<file path="config.mk">
export PLATFORM = ihp-sg13g2
export DESIGN_NAME = cla_seq64
export DESIGN_NICKNAME = d
export VERILOG_FILES = /design/src/rtl/cla_seq64.sv
export SDC_FILE = /design/constraint.sdc
export NUM_CORES = 1
export LEC_CHECK = 0
export BUFFER_PORTS_ARGS = -buffer_cell sg13g2_buf_2
export CORE_MARGIN = 25
export CORE_UTILIZATION = 61
export DETAILED_ROUTE_END_ITERATION = 12
export GPL_TIMING_DRIVEN = 0
export HOLD_SLACK_MARGIN = 0.03
export PLACE_DENSITY = 0.88
export SLEW_MARGIN = 10
export SYNTH_ARGS = -nofsm -noshare
export SYNTH_HDL_FRONTEND = slang
export SYNTH_SLANG_ARGS = --single-unit
export TNS_END_PERCENT = 30
</file>
<file path="constraint.sdc">
create_clock -name clk -period 3.5 [get_ports clk]
set_input_delay 0.175 -clock clk [delete_from_list [all_inputs] [get_ports clk]]
set_output_delay 0.175 -clock clk [all_outputs]
set_load 0.005 [all_outputs]
</file>
<file path="src/rtl/cla_seq64.sv">
// Sequential W-bit adder/subtractor built from one 16-bit carry-lookahead
// adder (cla16). The adder is reused once per 16-bit chunk, LSB chunk first.
// The carry is carried between chunks in a register.

// 16-bit carry-lookahead adder: four 4-bit groups with group generate/propagate.
module cla16 (
    input  logic [15:0] a,
    input  logic [15:0] b,
    input  logic        cin,
    output logic [15:0] sum
);
    logic [15:0] g;
    logic [15:0] p;
    logic [15:0] c;
    logic [3:0]  gg;
    logic [3:0]  pg;
    logic [3:0]  gc;

    assign g = a & b;
    assign p = a ^ b;

    // Group generate and propagate for each 4-bit group.
    always_comb begin
        gg = '0;
        pg = '0;
        for (int unsigned j = 0; j < 4; j++) begin
            gg[j] = g[4*j+3]
                  | (p[4*j+3] & g[4*j+2])
                  | (p[4*j+3] & p[4*j+2] & g[4*j+1])
                  | (p[4*j+3] & p[4*j+2] & p[4*j+1] & g[4*j]);
            pg[j] = p[4*j+3] & p[4*j+2] & p[4*j+1] & p[4*j];
        end
    end

    // Lookahead carries into each group, flattened from cin.
    always_comb begin
        gc    = '0;
        gc[0] = cin;
        gc[1] = gg[0] | (pg[0] & cin);
        gc[2] = gg[1] | (pg[1] & gg[0]) | (pg[1] & pg[0] & cin);
        gc[3] = gg[2] | (pg[2] & gg[1]) | (pg[2] & pg[1] & gg[0])
              | (pg[2] & pg[1] & pg[0] & cin);
    end

    // Bit carries inside each group from the group carry-in.
    always_comb begin
        c = '0;
        for (int unsigned j = 0; j < 4; j++) begin
            c[4*j]   = gc[j];
            c[4*j+1] = g[4*j] | (p[4*j] & gc[j]);
            c[4*j+2] = g[4*j+1] | (p[4*j+1] & g[4*j]) | (p[4*j+1] & p[4*j] & gc[j]);
            c[4*j+3] = g[4*j+2] | (p[4*j+2] & g[4*j+1]) | (p[4*j+2] & p[4*j+1] & g[4*j])
                     | (p[4*j+2] & p[4*j+1] & p[4*j] & gc[j]);
        end
    end

    assign sum = p ^ c;
endmodule

// Top level: request/response handshake around the time-multiplexed cla16.
module cla_seq64 #(
    parameter int NCHUNK = 4
) (
    input  logic                 clk,
    input  logic                 rst_n,
    input  logic                 req_valid,
    output logic                 req_ready,
    input  logic [16*NCHUNK-1:0] req_a,
    input  logic [16*NCHUNK-1:0] req_b,
    input  logic                 req_sub,
    output logic                 resp_valid,
    input  logic                 resp_ready,
    output logic [16*NCHUNK-1:0] resp_sum,
    output logic                 resp_cout,
    output logic                 resp_ovf
);
    localparam int W  = 16 * NCHUNK;
    localparam int IW = (NCHUNK > 1) ? $clog2(NCHUNK) : 1;
    localparam logic [IW-1:0] LAST_IDX = IW'(NCHUNK - 1);

    typedef enum logic [1:0] {IDLE, RUN, DONE} state_t;

    state_t         state;
    state_t         state_next;
    logic [W-1:0]   a_q;
    logic [W-1:0]   b_q;
    logic [W-1:0]   res_q;
    logic [W-1:0]   res_next;
    logic [IW-1:0]  idx;
    logic           carry;
    logic [15:0]    ca;
    logic [15:0]    cb;
    logic [15:0]    cs;
    logic           chunk_cout;
    logic           last;
    logic           accept;

    assign ca         = a_q[idx*16 +: 16];
    assign cb         = b_q[idx*16 +: 16];
    assign chunk_cout = (ca[15] & cb[15]) | ((ca[15] | cb[15]) & ~cs[15]);
    assign last       = (idx == LAST_IDX);
    assign accept     = req_valid & req_ready;

    cla16 u_cla16 (
        .a   (ca),
        .b   (cb),
        .cin (carry),
        .sum (cs)
    );

    // Working result with the current chunk merged in.
    always_comb begin
        res_next = res_q;
        res_next[idx*16 +: 16] = cs;
    end

    // State register.
    always_ff @(posedge clk or negedge rst_n) begin
        if (!rst_n) state <= IDLE;
        else        state <= state_next;
    end

    // Next-state and handshake outputs.
    always_comb begin
        state_next = state;
        req_ready  = 1'b0;
        resp_valid = 1'b0;
        case (state)
            IDLE: begin
                req_ready = 1'b1;
                if (accept) state_next = RUN;
            end
            RUN: begin
                if (last) state_next = DONE;
            end
            DONE: begin
                resp_valid = 1'b1;
                if (resp_ready) state_next = IDLE;
            end
            default: state_next = IDLE;
        endcase
    end

    // Operand latch, per-chunk accumulation; visible outputs load only on the final chunk.
    always_ff @(posedge clk or negedge rst_n) begin
        if (!rst_n) begin
            a_q       <= '0;
            b_q       <= '0;
            res_q     <= '0;
            idx       <= '0;
            carry     <= 1'b0;
            resp_sum  <= '0;
            resp_cout <= 1'b0;
            resp_ovf  <= 1'b0;
        end else begin
            case (state)
                IDLE: begin
                    if (accept) begin
                        a_q   <= req_a;
                        b_q   <= req_sub ? ~req_b : req_b;
                        carry <= req_sub;
                        idx   <= '0;
                    end
                end
                RUN: begin
                    res_q <= res_next;
                    carry <= chunk_cout;
                    if (last) begin
                        resp_sum  <= res_next;
                        resp_cout <= chunk_cout;
                        resp_ovf  <= (a_q[W-1] == b_q[W-1]) & (cs[15] != a_q[W-1]);
                    end else begin
                        idx <= idx + 1'b1;
                    end
                end
                default: ;
            endcase
        end
    end
endmodule

</file>
======== Word-level counts from Yosys, hierarchy flattened ========
Cells that the tools add are included.
storage, ports and cells
  register bits ........................... 263
cells by class
  equal/unequal tests ..................... 9
  bitwise logic cells ..................... 113
  muxes and demuxes ....................... 13
  reductions and logical operators ........ 7
  add/subtract/negate cells ............... 2
  shift-type cells ........................ 4
operator list
  kind                                                    count
  indexed part select 64 x 7 -> 16 bit                    2
  bitwise AND 1 bit                                       67
  bitwise mux 64 bit                                      1
  2-to-1 mux 64 bit                                       1
  inverter 64 bit                                         1
  variable shift 16 x 34 -> 64 bit, first input constant  1
  indexed part select 16 x 34 -> 64 bit                   1
  OR 1 bit                                                41
  negation 6 -> 34 bit                                    1
  XOR 16 bit                                              2
  bitwise AND 15 bit                                      1
  2-to-1 mux 2 bit                                        5
  inequality test 2 bit, second input constant            4
  one-hot mux 2 bit (3 select lines)                      1
  AND reduction 2 bit                                     3
  AND reduction 3 bit                                     2
  equality test 2 bit, second input constant              2
  one-hot mux 2 bit (2 select lines)                      1
  2-to-1 mux 1 bit                                        3
  adder 2 x 1 -> 2 bit, second input constant             1
  equality test 2 x 1 -> 1 bit, second input constant     1
  logical NOT 2 bit                                       1
  one-hot mux 1 bit (2 select lines)                      1
  nonzero test 2 bit                                      1
  3 further kinds                                         3

======== Logic depth before layout (Yosys ltp) ========
Gate-level depths: netlist of run 1.
  depth after elaboration ................. 17
  mapped depth ............................ 15

======== Cells and area by module ========
Synthesis of run 1 repeated with hierarchy kept, for this count alone.
second synthesis, totals
  cell total of the unflattened synthesis .. 889
  area total of the unflattened synthesis .. 21,204.7 um^2
by module, submodules not included
  module     instances  area each (um^2)  cells each  seq. area each (um^2)
  cla_seq64  1          19,640.8          743         12,100.2
  cla16      1          1,563.8           146         0.0

======== Worst setup path after synthesis of run 1 ========
OpenSTA, ideal clock, no wires.
  path kind ............................... reg2reg
  from .................................... register idx[0]
  to ...................................... register resp_ovf
  arrival time ............................ 1.778 ns
  stages on the path, launching flop included .. 13
  buffers on the path ..................... 3
  setup slack ............................. 1.594 ns
  setup time .............................. 0.128 ns
  required time ........................... 3.372 ns
  cell sequence ........................... dfrbpq_1 > buf_8 > buf_8 > mux4_1 > buf_4 > xor2_1 > nand2_1 > a21o_1 > nor4_2 > nor4_1 > nor4_2 > mux2_1 > o21ai_1
between the ends
  cells in the longest elaborated chain, start to end .. 15
ends and longest elaborated chain
  what                                                            line    text
  from (decl)                                                     89      logic [IW-1:0] idx;
  from (signal assigned)                                          173     idx <= idx + 1'b1;
  indexed part select 64 x 7 -> 16 bit, on equally long branches  98, 99
  XOR 16 bit / bitwise AND 15 bit (equally long branches)         20, 19
  bitwise AND 1 bit, on equally long branches                     n/a
  OR 1 bit (tied with other cells)                                28      | (p[4*j+3] & g[4*j+2])
  OR 1 bit / bitwise AND 1 bit (equally long branches)            29, 30
  OR 1 bit                                                        30      | (p[4*j+3] & p[4*j+2] & p[4*j+1] & g[4*j]);
  bitwise AND 1 bit                                               41      gc[3] = gg[2] | (pg[2] & gg[1]) | (pg[2] & pg[1] & gg[0])
  OR 1 bit (2 in series)                                          41
  OR 1 bit                                                        42      | (pg[2] & pg[1] & pg[0] & cin);
  bitwise AND 1 bit                                               53      | (p[4*j+2] & p[4*j+1] & p[4*j] & gc[j]);
  OR 1 bit                                                        53
  XOR 16 bit                                                      57      assign sum = p ^ c;
  inequality test 1 bit                                           171     resp_ovf <= (a_q[W-1] == b_q[W-1]) & (cs[15] != a_q[W-1]);
  bitwise AND 1 bit                                               171
  to (signal assigned)                                            171
  to (decl)                                                       75      output logic resp_ovf
Several ways; a longest one is shown, not always the timed one.
A chain may end at the register's enable or synchronous reset.

======== Worst setup path in the final report of run 1 ========
  from .................................... register idx[0]
  to ...................................... register res_q[14]
between the ends
  cells in the longest elaborated chain, start to end .. 15
ends and longest elaborated chain
  what                                                            line        text
  indexed part select 64 x 7 -> 16 bit, on equally long branches  98, 99
  XOR 16 bit / bitwise AND 15 bit (equally long branches)         20, 19
  bitwise AND 1 bit, on equally long branches                     n/a
  OR 1 bit (tied with other cells)                                28
  OR 1 bit / bitwise AND 1 bit (equally long branches)            29, 30
  OR 1 bit                                                        30
  bitwise AND 1 bit                                               41
  OR 1 bit (2 in series)                                          41
  OR 1 bit                                                        42
  bitwise AND 1 bit, on equally long branches                     50, 51, 53
  OR 1 bit, on equally long branches                              50, 51, 53
  XOR 16 bit                                                      57
  indexed part select 16 x 34 -> 64 bit                           114         res_next[idx*16 +: 16] = cs;
  bitwise mux 64 bit *                                            114
  to (signal assigned)                                            166         res_q <= res_next;
  to (decl)                                                       87          logic [W-1:0] res_q;
Mark *: on every way between the ends. The rest lies on a longest branch, timed or not.

==> out/metrics.csv, run 1 <==
metric,value,unit
clk_latency,290,ps
worst_pin_slew,453,ps
clkSinkCount,247,
vias,8863,
ant_nets,0,
rsz0062_at_grt,no,
worstSetupPathType,reg -> reg,
io_buffers,199,
ys_ff_latch,247,
yosys-top-cells-count,"dfrbpq_1, mux2_1, nand2_1",
yosysWarningCount,1,
antenna_found_initial,0,
synth_top_cell_by_area,dfrbpq_1,
drtIter0Drc,647,
grt_max_degree,9,
yosysSeqAreaShare,56.6,%
crit_chain,buf_8 -> buf_16 -> buf_2 -> buf_8 -> buf_1 -> buf_2 -> buf_1 -> mux4_1 -> xor2_1 -> buf_2 -> buf_1 -> nor3_1 -> a21oi_1 -> nand4_1 -> nor4_2 -> mux2_1,
first_pass_iters,5,
syn_to_final_growth,19.5,%
endpoint_kind,register,
wl,48800,µm
max_slew_margin,81.9,%
timing.final.crit_share,91.0,%
grt-ovfl-total,0,
pin_count,201,
num_rows,49,
synth_most_common_cell,dfrbpq_1,
holdWs,72.9,ps
ctsRootBufferMaster,buf_8,
cts-buffers-inserted,40,
place.gp.congestion,0.550,
hold_class,in -> reg,
hpwlAfterDp,38100,µm
status,"complete, no violations",
drive_gt1_share,20.2,%
die_width,237,µm
cts_tree,done,
cts_buffer_depth,3,
post_drt_wl_per_cell,37.4,µm
slowest_stage,buf_1,
start_util,61.8,%
max_freq,314,MHz
die_area,56200,µm²
first_global_vias,9045,
syn-num-nets,1102,
maxCapViolCount,0,
drc_errors,0,
period_needed,3180,ps
finClkSkew,6.75,ps
synth_top_flop_cell,dfrbpq_1,
grt_pass1_wl,71000,µm
worstPathMaxFanout,8,
syn-mean-instance-area,22.1,µm²
drv_fanout,0,
final_core_util,73.8,%
timing.final.ws_setup,317,ps
viasPerCell,6.79,
grt_usage,11.3,%
crit_required,3660,ps
tns,0,ps
drv_slew,0,
die_y,237,µm
setup_viol,0,
syn_inst,969,
critPathLaunchType,register,
core-area,34600,µm²
slowest_delay,370,ps
crit_arrival,3350,ps
synth.top_cell.area_share,56.6,%
htree_levels,3,
dpl_worst_slack,170,ps
n_antenna_cell,0,
syn_area,21400,µm²
nets,1438,
synth.distinct_cells,32,
finalHoldViolCount,0,
n_tap_cell,0,
synthTopCellsByArea,"dfrbpq_1, mux2_1, xnor2_1, mux4_1, o21ai_1",
clk_pin_slew,30,ps
cells in the final DEF (no fill, tap or decap), types with 6 or more instances in the layout:
cell and instances:
mux2_1 151, nand3_1 18, buf_16 33, a21o_1 14, nand4_1 9, buf_2 206
and2_1 17, o21ai_1 97, or2_1 13, buf_8 13, xnor2_1 86, nor2_1 35
mux4_1 32, inv_1 16, dfrbpq_1 247, a21oi_1 16, xor2_1 6, nand2_1 100
buf_1 151
routing by layer:
metal	vias to the layer above	routed length (µm)	track usage, %	share of wire [%]
Metal5	-	63	0	0.13
Metal4	5	2740	0.455	5.6
Metal3	362	20900	17.0	43
Metal2	4215	25100	29.2	51
Metal1	4281	-	-	-
final timing paths:
path / from / endpoint / slack [ps] / depth (start not counted)
max reg2reg: idx[0]$_DFFE_PN0P_ / res_q[14]$_DFFE_PN0P_ / 320 / 16
min reg2reg: res_q[12]$_DFFE_PN0P_ / res_q[12]$_DFFE_PN0P_ / 280 / 2
min: resp_ready / state[1]$_DFFE_PN0P_ / 70 / 3
max: idx[0]$_DFFE_PN0P_ / res_q[14]$_DFFE_PN0P_ / 320 / 16
min in group asynchronous: rst_n / resp_sum[5]$_DFFE_PN0P_ / 430 / 3
max in group asynchronous: rst_n / res_q[41]$_DFFE_PN0P_ / 2380 / 5
layout make-up:
class	instances	area (µm²)
fill	1310	9050
multi-input combinational	634	8510
timing repair buffer	294	2500
sequential	247	12100
clock buffer	41	1660
buffer	73	680
clock inverter	1	5.44
inverter	15	81.6
through the flow:
stage	instances	area, µm²
3_5_place_dp	1263	23900
2_1_floorplan	969	21400
3_3_place_gp	1168	23200
4_1_cts	1305	25500
5_1_grt	1305	25500
6_report	1305	25500
sequential cells by signal, indices dropped and copies added (netlist names):
signal,flops
a_q,64
b_q,64
resp_sum,64
res_q,48
idx,2
state,2
carry,1
resp_cout,1
resp_ovf,1
repair_timing:
item / in CTS / in global routing
setup endpoints to repair: 0 / 5
hold endpoints to repair: 0 / 0
setup buffers: 0 / 0
hold buffers: 0 / 0
resized for setup: 0 / 1
worst max-delay path, delay by kind of cell, from the launching register on:
family,cells,cell delay [ps]
AOI/OAI and AO/OA,1,80
xor gates and xnor gates,1,180
buffers and inverters,9,1620
DFF,1,190
muxes,2,520
and+or+nand+nor,3,460
logic make-up after synthesis:
kind of cell              after synthesis  share of synthesized area [%]
buffers and inverters                  88                           3.57
xor gates and xnor gates               92                           6.25
AOI/OAI and AO/OA                     136                           6.15
and+or+nand+nor                       223                           8.88
muxes                                 183                           18.5
DFF                                   247                           56.6
Power of run 1 is left out: the tool's default activity adds up to more than one toggle a clock period on the data nets, which glitch-free logic cannot reach.
==> run 2: changes to the inputs <==
- GPL_TIMING_DRIVEN: 0 -> default
==> out/metrics.csv, run 2 (synthesis results as in run 1) <==
metric,value,unit,change
drtIter0Drc,418,,was 647
place_area,23400,µm²,was 23900 µm²
worstSetupPathType,reg -> reg,,unchanged
n_antenna_cell,0,,unchanged
post_drt_wl_per_cell,32.7,µm,was 37.4 µm
num_rows,49,,unchanged
nets,1387,,was 1438
cts_resized,0,,unchanged
layout_commonest_cell,dfrbpq_1,,unchanged
wl,41000,µm,was 48800 µm
final_area,25000,µm²,was 25500 µm²
drc_errors,0,,unchanged
ctsRootBufferMaster,buf_8,,unchanged
cts_tree,done,,unchanged
cts_buffer_depth,3,,unchanged
tns,0,ps,unchanged
worst_pin_slew,467,ps,was 453 ps
max_freq,380,MHz,was 314 MHz
start_util,61.8,%,unchanged
maxCapViolCount,0,,unchanged
endpoint_kind,register,,unchanged
grt_pass1_wl,61800,µm,was 71000 µm
die_width,237,µm,unchanged
core-area,34600,µm²,unchanged
rsz0062_at_grt,no,,unchanged
drv_fanout,0,,unchanged
pin_count,201,,unchanged
drive_gt1_share,19.9,%,was 20.2%
first_global_vias,8580,,was 9045
grt-ovfl-total,0,,unchanged
hold_class,in -> reg,,unchanged
finClkSkew,9.86,ps,was 6.75 ps
holdWs,76.6,ps,was 72.9 ps
viasPerCell,6.37,,was 6.79
antenna_found_initial,0,,unchanged
largest_registers,"a_q (64), b_q (64), resp_sum (64)",,unchanged
most-common-layout-cells,"dfrbpq_1, buf_2, mux2_1, buf_1, nand2_1",,"was dfrbpq_1, buf_2, buf_1, mux2_1, nand2_1"
die_y,237,µm,unchanged
syn_to_final_growth,17.1,%,was 19.5%
crit_required,3660,ps,about the same
first_pass_iters,5,,unchanged
setup_viol,0,,unchanged
cts-buffers-inserted,40,,unchanged
status,"complete, no violations",,unchanged
clkSinkCount,247,,unchanged
io_buffers,200,,was 199
max_slew_margin,81.4,%,was 81.9%
ant_nets,0,,unchanged
n_tap_cell,0,,unchanged
timing.final.crit_share,75.2,%,was 91.0%
hpwlAfterDp,33200,µm,was 38100 µm
finalHoldViolCount,0,,unchanged
worstPathMaxFanout,8,,unchanged
cts_setup_buffers,0,,unchanged
grt_max_degree,9,,unchanged
htree_levels,3,,unchanged
period_needed,2630,ps,was 3180 ps
place.gp.congestion,0.549,,was 0.550
drv_slew,0,,unchanged
vias,7985,,was 8863
clk_pin_slew,20,ps,was 30 ps
grt_usage,9.61,%,was 11.3%
critPathLaunchType,register,,unchanged
die_area,56200,µm²,unchanged
crit_arrival,2790,ps,was 3350 ps
clk_latency,290,ps,about the same
hold_buffers,0,,unchanged
## run 2: cell count changes in the layout (fill, tap and decap cells not counted), sizes merged
cell and change:
buf -51
## run 2: layout make-up
class | count | area, µm²
Sequential cell | 247 | 12100
Fill cell | 1405 | 9560
Multi-Input combinational cell | 634 | 8510
Timing Repair Buffer | 316 | 2670
Clock buffer | 41 | 1660
Inverter | 15 | 81.6
Clock inverter | 1 | 5.44
## run 2: metrics by stage
step,utilization [%],setup slack [ps],cells
CTS,72.4,862,1254
global placement,67.5,947,1212
finish,72.4,867,1254
detailed placement,67.5,892,1212
floorplan,-,1590,969
global route,72.4,702,1254
## run 2: worst max-delay path, cell delays in order, from the launching register on
cell	delay, ps
dfrbpq_1	310
buf_1	320
mux4_1	350
buf_1	160
xor2_1	170
nand2_1	110
a21o_1	140
nor4_2	230
or4_1	160
nand4_1	150
nor4_2	250
mux2_1	150
## run 2: path summary, 6_finish.rpt
| path | startpoint | to | slack, ps | cells after the start |
|---|---|---|---|---|
| min in group asynchronous | rst_n | a_q[56]$_DFFE_PN0P_ | 140 | 1 |
| hold / removal | req_a[12] | a_q[12]$_DFFE_PN0P_ | 80 | 2 |
| max in group asynchronous | rst_n | resp_sum[59]$_DFFE_PN0P_ | 2330 | 5 |
| setup reg to reg | idx[0]$_DFFE_PN0P_ | res_q[14]$_DFFE_PN0P_ | 870 | 11 |
| setup / recovery | idx[0]$_DFFE_PN0P_ | res_q[14]$_DFFE_PN0P_ | 870 | 11 |
| hold reg to reg | b_q[20]$_DFFE_PN0P_ | b_q[20]$_DFFE_PN0P_ | 280 | 2 |
## run 2: routing by layer
layer / track usage, % / vias to the layer above / wire [µm]
Metal5: 0 / - / 0
Metal4: 0.227 / 0 / 1060
Metal3: 15.4 / 150 / 18500
Metal2: 23.8 / 3650 / 21500
Metal1: - / 4185 / -
Power of run 2 is left out for the same reason.
==> run 3: changes to the inputs <==
- CORE_UTILIZATION: 61 -> 51
- PLACE_DENSITY: 0.88 -> 0.78
- clock period: 3.5 -> 2.3 ns (I/O delays scaled with it)
==> out/metrics.csv, run 3 (synthesis results as in run 1) <==
metric,value,unit,change
viasPerCell,6.12,,was 6.37
max_slew_margin,80.2,%,was 81.4%
maxCapViolCount,0,,unchanged
die_y,255,µm,was 237 µm
finalHoldViolCount,0,,unchanged
first_global_vias,8931,,was 8580
die_area,64900,µm²,was 56200 µm²
timing.final.crit_share,93.6,%,was 75.2%
place.gp.congestion,0.558,,was 0.549
drv_slew,0,,unchanged
worstSetupPathType,reg -> reg,,unchanged
max_freq,464,MHz,was 380 MHz
syn_to_final_growth,25.6,%,was 17.1%
die_width,255,µm,was 237 µm
vias,8364,,was 7985
drive_gt1_share,19.9,%,about the same
pin_count,201,,unchanged
endpoint_kind,register,,unchanged
crit_required,2470,ps,was 3660 ps
hold_class,in -> reg,,unchanged
clk_latency,290,ps,about the same
grt_usage,8.94,%,was 9.61%
largest_registers,"a_q (64), b_q (64), resp_sum (64)",,unchanged
cts_buffer_depth,3,,unchanged
layout_commonest_cell,dfrbpq_1,,unchanged
n_tap_cell,0,,unchanged
first_pass_iters,4,,was 5
hpwlAfterDp,33800,µm,was 33200 µm
num-fill-cells,1783,,was 1405
cts_tree,done,,unchanged
rsz0062_at_grt,no,,unchanged
worst_pin_slew,498,ps,was 467 ps
tns,0,ps,unchanged
wl,44700,µm,was 41000 µm
htree_levels,3,,unchanged
worstPathMaxFanout,8,,unchanged
period_needed,2150,ps,was 2630 ps
final_area,26800,µm²,was 25000 µm²
ant_nets,0,,unchanged
ctsRootBufferMaster,buf_8,,unchanged
most-common-layout-cells,"dfrbpq_1, buf_2, mux2_1, buf_1, nand2_1",,unchanged
crit_arrival,2320,ps,was 2790 ps
status,"complete, no violations",,unchanged
clk_pin_slew,30,ps,was 20 ps
post_drt_wl_per_cell,32.7,µm,about the same
grt_pass1_wl,66400,µm,was 61800 µm
finClkSkew,10.5,ps,was 9.86 ps
core-area,40900,µm²,was 34600 µm²
critPathLaunchType,register,,unchanged
drtIter0Drc,385,,was 418
antenna_found_initial,0,,unchanged
setup_viol,0,,unchanged
drc_errors,0,,unchanged
nets,1499,,was 1387
clkSinkCount,247,,unchanged
grt-ovfl-total,0,,unchanged
n_antenna_cell,0,,unchanged
final_core_util,65.7,%,was 72.4%
grt_max_degree,9,,unchanged
drv_fanout,0,,unchanged
place_area,23600,µm²,was 23400 µm²
num_rows,53,,was 49
cts-buffers-inserted,40,,unchanged
start_util,52.3,%,was 61.8%
io_buffers,200,,unchanged
## run 3: worst paths after layout
check / startpoint / end / slack [ps] / depth (start not counted)
setup / recovery: idx[0]$_DFFE_PN0P_ / res_q[42]$_DFFE_PN0P_ / 150 / 13
hold / removal: req_b[21] / b_q[21]$_DFFE_PN0P_ / 50 / 3
max in group asynchronous: rst_n / res_q[8]$_DFFE_PN0P_ / 1430 / 5
setup reg to reg: idx[0]$_DFFE_PN0P_ / res_q[42]$_DFFE_PN0P_ / 150 / 13
min in group asynchronous: rst_n / b_q[17]$_DFFE_PN0P_ / 110 / 1
hold reg to reg: b_q[43]$_DFFE_PN0P_ / b_q[43]$_DFFE_PN0P_ / 280 / 2
## run 3: area by class of cell
| type | instances | area, µm² | area share, % |
|---|---|---|---|
| timing repair buffer | 428 | 4480 | 16.7 |
| clock inverter | 1 | 5.44 | 0.0203 |
| inverter | 15 | 81.6 | 0.304 |
| clock buffer | 41 | 1660 | 6.20 |
| sequential | 247 | 12100 | 45.1 |
| multi-input combinational | 634 | 8510 | 31.7 |
## run 3: worst max-delay path, cell delays in order, from the launching register on
cell	delay [ps]
dfrbpq_1	200
buf_8	110
buf_4	130
mux4_1	280
a22oi_1	150
inv_1	80
nor4_2	190
buf_8	130
nor4_1	50
or4_1	260
o21ai_1	130
xnor2_1	110
buf_2	120
mux2_1	110
## run 3: timing repair
| item | 4_1_cts | 5_1_grt |
|---|---|---|
| endpoints found under the setup margin | 0 | 29 |
| hold endpoints to repair | 91 | 2 |
| hold buffers | 91 | 2 |
| gates resized for setup | 0 | 3 |
| setup buffers | 0 | 5 |
## run 3: through the flow
stage,setup WS [ps],hold slack [ps],std cells
after detailed placement,50.2,277,1226
after global placement,128,270,1226
after global routing,8.87,32.3,1366
after floorplan,394,212,969
after CTS,10.9,31.5,1359
final,147,49.8,1366
## run 3: metal layers
layer	share of wire (%)	vias to the layer above	global-route usage, %	wire [µm]
Metal1	-	4408	-	-
Metal4	3.3	2	0.346	1460
Metal5	0.081	-	0	36
Metal2	52	3797	21.7	23100
Metal3	45	157	14.4	20000
Power of run 3 is left out for the same reason.
